File: src/rtl/serial_add_ctrl_pkg.sv
// Shared types and constants for the bit-serial add/subtract sequencer.
package serial_add_ctrl_pkg;

  typedef enum logic [1:0] {
    ST_IDLE = 2'd0,
    ST_RUN  = 2'd1,
    ST_DONE = 2'd2
  } state_t;

  localparam logic OP_ADD = 1'b0;
  localparam logic OP_SUB = 1'b1;

endpackage

File: src/rtl/serial_add_ctrl_full_adder_bit.sv
// One-bit full adder built from two half-adder cells and an OR gate.
module full_adder_bit (
  input  logic a,
  input  logic b,
  input  logic ci,
  output logic s,
  output logic co
);

  logic s1, c1, c2;

  // first half adder: a + b
  assign s1 = a ^ b;
  assign c1 = a & b;
  // second half adder: partial sum + carry-in
  assign s  = s1 ^ ci;
  assign c2 = s1 & ci;
  assign co = c1 | c2;

endmodule

File: src/rtl/serial_add_ctrl.sv
// Bit-serial add/subtract sequencer: one full-adder cell reused over WIDTH
// bit-times, LSB first, with a carry flip-flop between bit-times.
module serial_add_ctrl
  import serial_add_ctrl_pkg::*;
#(
  parameter int WIDTH = 8
) (
  input  logic             clk,
  input  logic             reset,
  input  logic             start,
  input  logic             op,
  input  logic             cin,
  input  logic [WIDTH-1:0] a,
  input  logic [WIDTH-1:0] b,
  output logic             busy,
  output logic             done,
  output logic [WIDTH-1:0] sum,
  output logic             cout,
  output logic             ovf
);

  localparam int CW = (WIDTH > 1) ? $clog2(WIDTH) : 1;
  localparam logic [CW-1:0] LAST = CW'(WIDTH - 1);

  state_t           state, state_d;
  logic [WIDTH-1:0] sh_a, sh_b, sh_s;
  logic             carry;
  logic [CW-1:0]    cnt;
  logic             fa_s, fa_co;
  logic             accept, last;

  full_adder_bit u_fa (
    .a  (sh_a[0]),
    .b  (sh_b[0]),
    .ci (carry),
    .s  (fa_s),
    .co (fa_co)
  );

  assign accept = start && (state != ST_RUN);
  assign last   = (state == ST_RUN) && (cnt == LAST);
  assign busy   = (state == ST_RUN);
  assign done   = (state == ST_DONE);

  always_comb begin
    state_d = state;
    case (state)
      ST_IDLE: if (start) state_d = ST_RUN;
      ST_RUN:  if (cnt == LAST) state_d = ST_DONE;
      ST_DONE: state_d = start ? ST_RUN : ST_IDLE;
      default: state_d = ST_IDLE;
    endcase
  end

  always_ff @(posedge clk) begin
    if (reset) state <= ST_IDLE;
    else       state <= state_d;
  end

  always_ff @(posedge clk) begin
    if (reset) begin
      sh_a  <= '0;
      sh_b  <= '0;
      sh_s  <= '0;
      carry <= 1'b0;
      cnt   <= '0;
      sum   <= '0;
      cout  <= 1'b0;
      ovf   <= 1'b0;
    end else if (accept) begin
      // subtract is A + ~B + 1; cin only matters for add
      sh_a  <= a;
      sh_b  <= (op == OP_SUB) ? ~b : b;
      carry <= (op == OP_SUB) ? 1'b1 : cin;
      cnt   <= '0;
    end else if (state == ST_RUN) begin
      sh_a  <= sh_a >> 1;
      sh_b  <= sh_b >> 1;
      sh_s  <= {fa_s, sh_s[WIDTH-1:1]};
      carry <= fa_co;
      if (!last) cnt <= cnt + CW'(1);
      if (last) begin
        // on the MSB bit-time, carry holds the carry into the MSB
        sum  <= {fa_s, sh_s[WIDTH-1:1]};
        cout <= fa_co;
        ovf  <= carry ^ fa_co;
      end
    end
  end

endmodule

File: config.mk
export PLATFORM = asap7
export DESIGN_NAME = serial_add_ctrl
export DESIGN_NICKNAME = d
export VERILOG_FILES = /design/src/rtl/serial_add_ctrl_pkg.sv /design/src/rtl/serial_add_ctrl_full_adder_bit.sv /design/src/rtl/serial_add_ctrl.sv
export SDC_FILE = /design/constraint.sdc
export NUM_CORES = 1
export LEC_CHECK = 0
export ABC_AREA = 1
export BUFFER_PORTS_ARGS = -buffer_cell BUFx2_ASAP7_75t_R
export CAP_MARGIN = 20
export CORE_MARGIN = 3
export CORE_UTILIZATION = 30
export CORNER = WC
export CTS_CLUSTER_DIAMETER = 10
export CTS_CLUSTER_SIZE = 16
export DETAILED_ROUTE_END_ITERATION = 10
export PLACE_DENSITY_LB_ADDON = 0.15
export SYNTH_ARGS = -nofsm -noshare
export SYNTH_HDL_FRONTEND = slang
export SYNTH_SLANG_ARGS = --single-unit
export TNS_END_PERCENT = 20
File: constraint.sdc
# times in ps, capacitances in fF
create_clock -name clk -period 687 [get_ports clk]
set_input_delay 137.4 -clock clk [delete_from_list [all_inputs] [get_ports clk]]
set_output_delay 137.4 -clock clk [all_outputs]
set_load 2 [all_outputs]
### Word level (Yosys, flattened, before mapping)

Index checks and enable logic that the tools add are counted.

* add/sub/neg operators: 1
* eq/ne operators: 6
* mux-type cells: 12
* bitwise gates (word level): 9
* reductions and logical operators: 9

Operators with widths (count)
* $mux 8: 5
* $not 8->8: 1
* $pmux 2 s3: 1
* $reduce_and 2->1: 3
* $mux 1: 4
* $mux 2: 2
* $ne 2x1->1 const B: 2
* $add 3x1->3 const B: 1
* $eq 3x3->1 const B: 1
* $reduce_and 3->1: 1
* $xor 1x1->1: 3
* $and 1x1->1: 2
* $eq 2x1->1 const B: 1
* $eq 2x2->1 const B: 1
* $logic_and 1x1->1: 2
* $logic_not 2->1: 1
* $ne 2x2->1 const B: 1
* $not 1->1: 2
* $reduce_bool 2->1: 1
* $reduce_or 2->1: 1
* $or 1x1->1: 1

* register bits after elaboration: 40
* input port bits: 21
* output and inout bits: 12
* word-level logic and storage cells: 46

### Logic depth before layout (Yosys ltp)

Gate-level depths: netlist of run 1.

* depth after elaboration: 5
* gate-level depth with buffers: 7
* depth with buffers taken out: 5

### Hierarchy

Synthesis of run 1 repeated with hierarchy kept, for this count alone.

* cell total of the unflattened synthesis: 239
* area total of the unflattened synthesis: 31.814 um^2

Modules (own cells, without submodules)
* serial_add_ctrl: times used 1, cells each 236, area an instance 31.464 um^2, seq. area each 11.372 um^2
* full_adder_bit: times used 1, cells each 3, area an instance 0.350 um^2, seq. area each 0.000 um^2

### Least setup slack after synthesis of run 1

OpenSTA, ideal clock, no wires.

* path type: flip-flop to output port
* from: register state[0]
* to: output busy
* arrival: 244.7 ps
* required time: 549.6 ps
* slack: 304.9 ps
* stages on the path, launching flop included: 6
* buffers on the path: 2
* cell sequence: DFFHQNx1 BUFx12f INVx5 NAND2x2 INVx2 BUFx6f

* cells in the longest elaborated chain, start to end: 1

RTL lines
* from (decl): RTL line serial_add_ctrl.sv:25 `state_t state, state_d;`
* from (signal assigned): RTL line serial_add_ctrl.sv:57 `else state <= state_d;`
* $eq 2x1->1: RTL line serial_add_ctrl.sv:42 `assign busy = (state == ST_RUN);`
* to (decl): RTL line serial_add_ctrl.sv:15 `output logic busy,`

Every way passes these cells.

### Worst setup path in the final report of run 1

* from: register state[1]
* to: output busy

Same word-level chain as after synthesis.

==> results of run 1 <==
## Yosys cell counts (2+ instances only)
cell	number	area, sq um
INVx2_ASAP7_75t_R	2	0.1166
NOR3x1_ASAP7_75t_R	17	2.726
DFFHQNx1_ASAP7_75t_R	39	11.37
NAND3x1_ASAP7_75t_R	8	1.283
OAI21x1_ASAP7_75t_R	11	1.283
AND3x1_ASAP7_75t_R	2	0.1750
NOR2x1_ASAP7_75t_R	7	0.6124
AO21x1_ASAP7_75t_R	7	0.6124
AND2x2_ASAP7_75t_R	3	0.2624
BUFx3_ASAP7_75t_R	2	0.1750
BUFx2_ASAP7_75t_R	9	0.6561
OA21x2_ASAP7_75t_R	2	0.2041
XOR2x2_ASAP7_75t_R	9	1.443
NAND2x1_ASAP7_75t_R	25	2.187
BUFx6f_ASAP7_75t_R	3	0.4374
INVx1_ASAP7_75t_R	37	1.618
AOI21x1_ASAP7_75t_R	50	5.832
## power groups by stage
stage          registers (mW)  clock network, mW  logic [mW]
2_1_floorplan          0.0603                  0      0.0185
3_3_place_gp           0.0608                  0      0.0206
3_5_place_dp           0.0607                  0      0.0206
4_1_cts                0.0585             0.0290      0.0206
5_1_grt                0.0587             0.0307      0.0221
6_report               0.0585             0.0278      0.0207
## cell usage in the layout, fill, tap and decap left out, types with 7 or more instances in the layout
cell type,n
AOI21x1_ASAP7_75t_R,50
BUFx2_ASAP7_75t_R,44
DFFHQNx1_ASAP7_75t_R,38
INVx1_ASAP7_75t_R,37
NAND2x1_ASAP7_75t_R,25
NOR3x1_ASAP7_75t_R,17
OAI21x1_ASAP7_75t_R,11
XOR2x2_ASAP7_75t_R,9
NAND3x1_ASAP7_75t_R,8
NOR2x1_ASAP7_75t_R,7
AO21x1_ASAP7_75t_R,7
## cell type report
type                       instances  area [sq um]  area share [%]
inverter                          40         1.837           5.079
sequential                        39         11.39           31.48
multi-input combinational        144         17.06           47.16
clock buffer                       8        0.6707           1.854
timing repair buffer              40         3.062           8.464
tap                               74         2.158           5.965
## critical path: cells and delay by family (launching register included)
kind	cells	cell delay (ps)
buffers and inverters	2	52
AND/OR/NAND/NOR	1	47
flip-flops	1	128
## routing by layer
metal	vias to the layer above	part of all wire [%]
M7	-	0
M6	0	0
M5	0	8.3
M4	22	6.6
M3	58	40
M2	981	45
M1	817	-
## path summary, 6_finish.rpt
path / depth (start not counted) / slack (ps) / endpoint
setup / recovery: 3 / 244 / busy
hold / removal: 1 / 75 / sh_s[5]$_SDFFE_PP0P_
setup reg to reg: 5 / 291 / sum[7]$_SDFFE_PP0P_
hold reg to reg: 1 / 75 / sh_s[5]$_SDFFE_PP0P_
## state kept, by name, summed over array words and instances (netlist names), 2 cells and up
register	count
cnt	3
sh_a	8
sh_b	8
sh_s	7
state	2
sum	8
## logic make-up (layout without fill, tap and decap cells)
kind of cell / after synthesis / in the layout
AO/OA/AOI/OAI: 70 / 70
XOR/XNOR: 9 / 9
adder cells (fa/ha/maj): 1 / 1
buffers and inverters: 56 / 88
flip-flops: 39 / 39
AND/OR/NAND/NOR: 64 / 64
## stage by stage
step | power [mW] | util [%]
3_3_place_gp | 0.08139 | 34.35
6_report | 0.1069 | 35.29
5_1_grt | 0.1116 | 35.29
2_1_floorplan | 0.07877 | -
4_1_cts | 0.1081 | 35.01
3_5_place_dp | 0.08134 | 34.35
==> flow_summary.json, run 1 <==
{
  "run_status": "finished clean",
  "port_buffers": 32,
  "global_route.overflow_total": 0,
  "routabilityCongestion": 0.5047,
  "postSynthCellCount": 239,
  "fin_hold_viols": 0,
  "post_cts.resized_instances": 0,
  "p_switching_mw": 0.03109,
  "maxCapViolCount": 0,
  "crit_required_ps": 550,
  "max_freq_ghz": 2.256,
  "holdBufCountCts": 0,
  "post_layout_nonfiller_instances": 345,
  "logic_pwr_share_pct": 19.3,
  "clk_latency_ps": 78,
  "hp-class": "flop to flop",
  "synth-main-ff-cell": "DFFHQNx1_ASAP7_75t_R",
  "synth.ff_latch_count": 39,
  "synthXorXnorAreaFrac_pct": 4.523,
  "grt_use_m4_pct": 1.074,
  "yosys_warnings": 1,
  "core_region_area_sq_um": 102.5,
  "use_m3_pct": 4.416,
  "yosys.area_share.simple_pct": 23.44,
  "seq_area_frac_synth_pct": 35.63,
  "floorplan.die_area_sq_um": 266.1,
  "synth_adder_area_share_pct": 0.6396,
  "post_drt_wl_per_cell_um": 1.701,
  "fin_ws_ps": 243.7,
  "area_delta_synth_final_pct": 13.34,
  "number_of_distinct_library_cells_after_synthesis": 23,
  "synth_async_sr_flop_share_pct": 0,
  "drt_total_wl_um": 587,
  "post-route-min-period_ps": 443.3,
  "timing_worst_slew_pin_value_ps": 254.5,
  "first_pass_grt_wire_length_um": 959,
  "clk_pin_slew_worst_paths_ps": 56,
  "finalSetupTns_ps": 0,
  "tritoncts": "done",
  "route.m3.wl_um": 234,
  "drc": 0,
  "syn_avg_cell_area_sq_um": 0.1335,
  "ir_drop_v": 0.0007448,
  "sw_frac_of_total_pct": 29.08,
  "final_count_of_pins_violating_max_slew": 0,
  "pwr-share-seq_pct": 54.7,
  "rows": 37,
  "internal_power_mw": 0.07543,
  "initial_core_util_pct": 31.14,
  "synth-compound-area-share_pct": 24.85,
  "groute.layer.m2.usage_pct": 6.586,
  "finalCritPeriodShare_pct": 64.53,
  "power_density_nw_per_um2": 2955,
  "layout-drive-gt1-share_pct": 25.09,
  "initialDrtViolationCount": 7,
  "i_o_pin_cnt": 33,
  "finClkSkew_ps": 7.163,
  "worst_hold_slack_across_all_endpoints_ps": 75.46,
  "clock_tree.buffer_depth": 2,
  "filler_cell_count": 519,
  "drt.antenna.violating_nets": 0,
  "htreeDepth": 2,
  "cts_sinks": 39,
  "die_h_um": 16.31,
  "critPathCaptureType": "primary output",
  "sum_of_m4_wire_segment_lengths_after_detailed_routing_um": 39,
  "place_inst": 335,
  "slew-limit-headroom_pct": 20.48,
  "n_antenna_cell": 0,
  "worst_ep_arrival_time_ps": 306,
  "place_ws_ps": 229.2,
  "synthesis.area_sq_um": 31.92,
  "floorplan.die.width_um": 16.31,
  "critical_path.startpoint": "state[1]$_SDFFE_PP0P_",
  "worst_setup_path_class": "flop to primary output",
  "synth_nets": 261,
  "worst_setup_path_start_kind": "flop",
  "detailedRoute.firstPassIterationCount": 2,
  "rr_startpoint": "state[1]$_SDFFE_PP0P_",
  "power.leakage_nw": 386.7,
  "critical-path-slowest-cell": "DFFHQNx1_ASAP7_75t_R",
  "design_area_sq_um": 36.17,
  "groute.usage.overall_pct": 2.803,
  "timing.critical_path.slowest_cell_delay_ps": 128,
  "power.share.clock_pct": 26.0,
  "grt.busiest_layer": "M2",
  "finalSetupViolCount": 0,
  "grt_pass1_vias": 1889,
  "dp_area_sq_um": 35.21,
  "pin_count_of_the_biggest_net_entering_global_routing": 24,
  "cts_root_buffer_type": "BUFx2_ASAP7_75t_R",
  "avgViaCountPerCell": 5.443,
  "final_net_count": 292,
  "min-delay-start": "sh_s[6]$_SDFFE_PP0P_",
  "worst_path_cell_chain": "NAND2x2, INVx2, BUFx2",
  "grt_setup_unrepaired": "no",
  "path_max_fanout": 5,
  "post_cts_setup_buffer_count": 0,
  "wire_length_on_m2_um": 263,
  "synth_comb_area_leader": "compound AO/OA/AOI/OAI gates",
  "via_count": 1878,
  "cts_buffers": 5,
  "dp_hpwl_um": 434.3
}
Power figures use the tool's default switching activity.
==> run 2: changes to the inputs <==
--- a/config.mk
+++ b/config.mk
@@ -5,7 +5,7 @@
 export SDC_FILE = /design/constraint.sdc
 export NUM_CORES = 1
 export LEC_CHECK = 0
-export ABC_AREA = 1
+export ABC_AREA = 0
 export BUFFER_PORTS_ARGS = -buffer_cell BUFx2_ASAP7_75t_R
 export CAP_MARGIN = 20
 export CORE_MARGIN = 3
==> constraint.sdc (replaced) <==
# times in ps, capacitances in fF
create_clock -name clk -period 400 [get_ports clk]
set_input_delay 80 -clock clk [delete_from_list [all_inputs] [get_ports clk]]
set_output_delay 80 -clock clk [all_outputs]
set_load 2 [all_outputs]
==> flow_summary.json, run 2 <==
{
  "run_status": "finished clean",
  "grt_pass1_vias": 1790,
  "path_max_fanout": 4,
  "synth-main-ff-cell": "DFFHQNx1_ASAP7_75t_R",
  "critPathCaptureType": "primary output",
  "synth.ff_latch_count": 39,
  "total_chip_power_mw": 0.1889,
  "detailedRoute.firstPassIterationCount": 4,
  "via_count": 1824,
  "tritoncts": "done",
  "initial_core_util_pct": 31.82,
  "cts_buffers": 5,
  "htreeDepth": 2,
  "synthTopCellsByCount": "DFFHQNx1_ASAP7_75t_R, INVx1_ASAP7_75t_R, BUFx2_ASAP7_75t_R, OA21x2_ASAP7_75t_R",
  "ir_drop_v": 0.001723,
  "design_area_sq_um": 32.60,
  "fin_ws_ps": 11.75,
  "yosys_warnings": 1,
  "die_h_um": 15.67,
  "layout_common_cells": "BUFx2_ASAP7_75t_R, DFFHQNx1_ASAP7_75t_R, INVx1_ASAP7_75t_R, OA21x2_ASAP7_75t_R",
  "maxCapViolCount": 0,
  "synthesis.area_sq_um": 28.08,
  "clk_latency_ps": 82,
  "internal_power_mw": 0.1374,
  "wire_length_on_m2_um": 229,
  "timing_worst_slew_pin_value_ps": 138.4,
  "post_layout_nonfiller_instances": 313,
  "drc": 0,
  "synth_async_sr_flop_share_pct": 0,
  "path_buf_inv": 3,
  "postLayoutCoreUtil_pct": 36.95,
  "i_o_pin_cnt": 33,
  "largest_registers_ranked_by_flip_flop_count": "sh_a (8), sh_b (8), sum (8)",
  "initialDrtViolationCount": 36,
  "area_delta_synth_final_pct": 16.10,
  "worst_path_cell_chain": "BUFx6f, NAND2x2, INVx2, BUFx6f",
  "slew-limit-headroom_pct": 56.75,
  "worst_setup_path_class": "flop to primary output",
  "seq_area_frac_synth_pct": 40.50,
  "place_inst": 302,
  "groute.usage.overall_pct": 2.754,
  "place_ws_ps": 41.66,
  "hp-class": "primary input to flop",
  "final_count_of_pins_violating_max_slew": 0,
  "floorplan.die.width_um": 15.67,
  "number_of_distinct_library_cells_after_synthesis": 24,
  "holdBufCountCts": 0,
  "p_switching_mw": 0.05116,
  "dp_hpwl_um": 417.2,
  "cts_sinks": 39,
  "rows": 34,
  "layout-drive-gt1-share_pct": 43.27,
  "pin_count_of_the_biggest_net_entering_global_routing": 23,
  "post-route-min-period_ps": 388.3,
  "drt_total_wl_um": 551,
  "synth_nets": 238,
  "crit_required_ps": 320,
  "yosysTopAreaCell": "DFFHQNx1_ASAP7_75t_R",
  "post_drt_wl_per_cell_um": 1.760,
  "finClkSkew_ps": 9.094,
  "power_density_nw_per_um2": 5795,
  "critical-path-slowest-cell": "DFFHQNx2_ASAP7_75t_R",
  "worst_path_dominant_cell_family": "flip-flops",
  "final_net_count": 266,
  "first_pass_grt_wire_length_um": 873,
  "postSynthCellCount": 216,
  "n_antenna_cell": 0,
  "clk_pin_slew_worst_paths_ps": 64,
  "timing.critical_path.slowest_cell_delay_ps": 122,
  "core_region_area_sq_um": 88.24,
  "cts_root_buffer_type": "BUFx2_ASAP7_75t_R",
  "power.share.clock_pct": 27.9,
  "dr.max_layer_used": "M5",
  "sw_frac_of_total_pct": 27.08,
  "drt.antenna.violating_nets": 0,
  "grt_setup_unrepaired": "yes",
  "global_route.overflow_total": 0,
  "worst_setup_path_start_kind": "flop",
  "worst_hold_slack_across_all_endpoints_ps": 43.52,
  "mostFrequentLayoutCell": "BUFx2_ASAP7_75t_R",
  "dp_area_sq_um": 31.39,
  "sum_of_m4_wire_segment_lengths_after_detailed_routing_um": 66,
  "netlist_top_cells_area": "DFFHQNx1_ASAP7_75t_R, OA21x2_ASAP7_75t_R, OA211x2_ASAP7_75t_R",
  "finalSetupTns_ps": 0,
  "syn_avg_cell_area_sq_um": 0.1300,
  "avgViaCountPerCell": 5.827,
  "port_buffers": 32,
  "logic_pwr_share_pct": 19.2,
  "pwr-share-seq_pct": 52.9,
  "route.m3.wl_um": 220,
  "worst_ep_arrival_time_ps": 308,
  "floorplan.die_area_sq_um": 245.7,
  "fin_hold_viols": 0,
  "routabilityCongestion": 0.4944,
  "finalSetupViolCount": 0,
  "synth_top_cell_area_share_pct": 40.50,
  "max_freq_ghz": 2.576,
  "crit_top_cell": "BUFx6f_ASAP7_75t_R",
  "finalCritPeriodShare_pct": 97.06,
  "power.leakage_nw": 370.0,
  "synthMostInstantiatedCell": "DFFHQNx1_ASAP7_75t_R",
  "clock_tree.buffer_depth": 2
}
## run 2: layout make-up
| cell class | instances | area, sq um |
|---|---|---|
| clock buffer | 6 | 0.5686 |
| clock inverter | 2 | 0.1750 |
| fill | 462 | 55.64 |
| inverter | 29 | 1.327 |
| multi-input combinational | 124 | 13.63 |
| sequential | 39 | 11.39 |
| tap | 68 | 1.983 |
| timing repair buffer | 45 | 3.528 |
## run 2: metal layers
| layer | track usage (%) | up-vias |
|---|---|---|
| M1 | - | 776 |
| M2 | 5.814 | 955 |
| M3 | 4.539 | 71 |
| M4 | 1.908 | 22 |
| M5 | 1.388 | 0 |
| M6 | 0 | 0 |
| M7 | 0 | - |
## run 2: final timing paths
check                        startpoint                   end  slack [ps]  cells after the start
setup / recovery  state[1]$_SDFFE_PP0P_                  busy          12                      4
hold / removal                     a[7]  sh_a[7]$_SDFFE_PP0P_          44                      3
setup reg to reg  state[1]$_SDFFE_PP0P_  sh_b[6]$_SDFFE_PP0P_          36                      5
hold reg to reg    sh_a[5]$_SDFFE_PP0P_  sh_a[4]$_SDFFE_PP0P_          76                      1
## run 2: cell families after synthesis
logic type               count (synthesis)  synth area share (%)
AO/OA/AOI/OAI                           75                 30.11
XOR/XNOR                                 9                 5.140
adder cells (fa/ha/maj)                  1                0.7269
buffers and inverters                   53                 11.16
flip-flops                              39                 40.50
AND/OR/NAND/NOR                         39                 12.36
## run 2: timing repair
action | CTS | global route
setup buffers | 2 | 2
endpoints found under the setup margin | 2 | 2
gates resized for setup | 3 | 4
hold endpoints to repair | 0 | 0
## run 2: tightest hold or removal path, delay by kind of cell
family / cells / cell delay, ps
AOI/OAI and AO/OA: 1 / 28
and+or+nand+nor: 1 / 24
buffers and inverters: 1 / 23
## run 2: power by group through the flow
| stage | Clock, mW | Combinational (mW) | Sequential [mW] |
|---|---|---|---|
| 5_1_grt | 0.0564 | 0.0385 | 0.100 |
| 2_1_floorplan | 0 | 0.0313 | 0.104 |
| 3_3_place_gp | 0 | 0.0356 | 0.104 |
| 3_5_place_dp | 0 | 0.0357 | 0.104 |
| 4_1_cts | 0.0537 | 0.0359 | 0.100 |
| 6_report | 0.0527 | 0.0362 | 0.100 |
==> run 3: changes to the inputs <==
--- a/config.mk
+++ b/config.mk
@@ -17,5 +17,7 @@
 export PLACE_DENSITY_LB_ADDON = 0.15
 export SYNTH_ARGS = -nofsm -noshare
 export SYNTH_HDL_FRONTEND = slang
+export SYNTH_HIERARCHICAL = 1
+export SYNTH_MINIMUM_KEEP_SIZE = 0
 export SYNTH_SLANG_ARGS = --single-unit
 export TNS_END_PERCENT = 20
==> flow_summary.json, run 3 <==
{
  "final_count_of_pins_violating_max_slew": 0,
  "synth_top_cell_area_share_pct": 35.98,
  "worst_ep_arrival_time_ps": 314,
  "grt_setup_unrepaired": "yes",
  "dp_hpwl_um": 454.9,
  "worst_hold_slack_across_all_endpoints_ps": 66.87,
  "htreeDepth": 2,
  "grt_pass1_vias": 1962,
  "drc": 0,
  "post_drt_wl_per_cell_um": 1.979,
  "rows": 37,
  "drt.antenna.violating_nets": 0,
  "total_chip_power_mw": 0.2257,
  "synthMostInstantiatedCell": "DFFHQNx1_ASAP7_75t_R",
  "drt_total_wl_um": 647,
  "number_of_distinct_library_cells_after_synthesis": 32,
  "path_max_fanout": 18,
  "cts_sinks": 39,
  "fin_hold_viols": 0,
  "avgViaCountPerCell": 6.315,
  "synthesis.area_sq_um": 31.61,
  "finalSetupViolCount": 0,
  "clock_tree.buffer_depth": 2,
  "slew-limit-headroom_pct": 45.40,
  "global_route.overflow_total": 0,
  "syn_avg_cell_area_sq_um": 0.1351,
  "groute.usage.overall_pct": 2.943,
  "crit_required_ps": 320,
  "worst_setup_path_start_kind": "flop",
  "yosysTopAreaCell": "DFFHQNx1_ASAP7_75t_R",
  "floorplan.die.width_um": 16.26,
  "mostFrequentLayoutCell": "BUFx2_ASAP7_75t_R",
  "seq_area_frac_synth_pct": 35.98,
  "synthTopCellsByCount": "DFFHQNx1_ASAP7_75t_R, INVx1_ASAP7_75t_R, OA211x2_ASAP7_75t_R, BUFx2_ASAP7_75t_R, AND3x1_ASAP7_75t_R",
  "core_region_area_sq_um": 102.0,
  "die_h_um": 16.26,
  "floorplan.die_area_sq_um": 264.5,
  "yosys_warnings": 33,
  "detailedRoute.firstPassIterationCount": 4,
  "tritoncts": "done",
  "clk_latency_ps": 83,
  "timing_worst_slew_pin_value_ps": 174.7,
  "pin_count_of_the_biggest_net_entering_global_routing": 33,
  "hp-class": "primary input to flop",
  "area_delta_synth_final_pct": 13.29,
  "initial_core_util_pct": 31.00,
  "first_pass_grt_wire_length_um": 994,
  "worst_setup_path_class": "flop to primary output",
  "filler_cell_count": 523,
  "layout-drive-gt1-share_pct": 41.90,
  "cts_root_buffer_type": "BUFx2_ASAP7_75t_R",
  "synth_nets": 256,
  "final_net_count": 274,
  "i_o_pin_cnt": 33,
  "ir_drop_v": 0.002093,
  "cts_buffers": 5,
  "post-route-min-period_ps": 394.1,
  "largest_registers_ranked_by_flip_flop_count": "sh_a (8), sh_b (8), sum (8)",
  "netlist_top_cells_area": "DFFHQNx1_ASAP7_75t_R, OA211x2_ASAP7_75t_R, AOI211x1_ASAP7_75t_R",
  "postSynthCellCount": 234,
  "power_density_nw_per_um2": 6302,
  "finalCritPeriodShare_pct": 98.52,
  "synth-main-ff-cell": "DFFHQNx1_ASAP7_75t_R",
  "layout_common_cells": "BUFx2_ASAP7_75t_R, DFFHQNx1_ASAP7_75t_R, INVx1_ASAP7_75t_R, OA211x2_ASAP7_75t_R, AND3x1_ASAP7_75t_R",
  "synth.ff_latch_count": 39,
  "n_antenna_cell": 0,
  "synth_async_sr_flop_share_pct": 0,
  "clk_pin_slew_worst_paths_ps": 61,
  "initialDrtViolationCount": 35,
  "finClkSkew_ps": 8.120,
  "critPathCaptureType": "primary output",
  "maxCapViolCount": 0,
  "power.leakage_nw": 422.3,
  "max_freq_ghz": 2.538,
  "port_buffers": 32,
  "routabilityCongestion": 0.5036,
  "via_count": 2065,
  "run_status": "finished clean"
}
## run 3: layout make-up
| class | instances | area [sq um] | area share [%] |
|---|---|---|---|
| Timing Repair Buffer | 44 | 3.441 | 9.609 |
| Multi-Input combinational cell | 124 | 15.57 | 43.49 |
| Tap cell | 74 | 2.158 | 6.026 |
| Clock buffer | 8 | 1.443 | 4.031 |
| Inverter | 38 | 1.808 | 5.049 |
| Sequential cell | 39 | 11.39 | 31.80 |
## run 3: through the flow
step	instance area (sq um)	util [%]	setup WS (ps)	cells	TNS [ps]
CTS	35.55	34.86	-6.746	325	-6.746
detailed placement	34.09	33.43	50.26	317	0
finish	35.81	35.12	5.922	327	0
global placement	34.09	33.43	51.86	317	0
floorplan	31.61	-	63.82	234	0
global route	35.81	35.12	-8.027	327	-8.133
## run 3: repair_timing
item | 4_1_cts | 5_1_grt
resized for setup | 1 | 4
hold buffers | 0 | 0
setup buffers | 0 | 2
setup endpoints to repair | 2 | 2
## run 3: final timing paths
check | start | to | slack (ps) | depth (start not counted)
setup / recovery | state[1]$_SDFFE_PP0P_ | done | 6 | 3
hold / removal | a[7] | sh_a[7]$_SDFFE_PP0P_ | 67 | 4
setup reg to reg | state[1]$_SDFFE_PP0P_ | sh_a[0]$_SDFFE_PP0P_ | 26 | 3
hold reg to reg | sh_s[1]$_SDFFE_PP0P_ | sh_s[1]$_SDFFE_PP0P_ | 83 | 1
## run 3: routing by layer
layer | GRT usage [%] | wire [um] | share of wire, %
M5 | 1.575 | 34 | 5.3
M4 | 1.565 | 61 | 9.4
M3 | 4.372 | 248 | 38
M7 | 0 | 0 | 0
M6 | 0 | 0 | 0
M2 | 7.109 | 303 | 47
## run 3: kinds of logic (layout without fill, tap and decap cells)
logic type | after synthesis | count (layout) | share of synthesized area, %
buffers and inverters | 71 | 90 | 14.94
AO/OA/AOI/OAI | 65 | 65 | 29.15
AND/OR/NAND/NOR | 49 | 49 | 14.71
flip-flops | 39 | 39 | 35.98
XOR/XNOR | 9 | 9 | 4.566
adder cells (fa/ha/maj) | 1 | 1 | 0.6458
## run 3: worst max-delay path, cell delays in order (launching register included)
cell                  delay (ps)
DFFHQNx2_ASAP7_75t_R         127
INVx5_ASAP7_75t_R             38
AND2x4_ASAP7_75t_R            34
BUFx2_ASAP7_75t_R             30
## run 3: power by group
part	internal, mW	switching (mW)
registers	0.0971	0.00333
clock network	0.0574	0.0326
logic	0.0187	0.0160
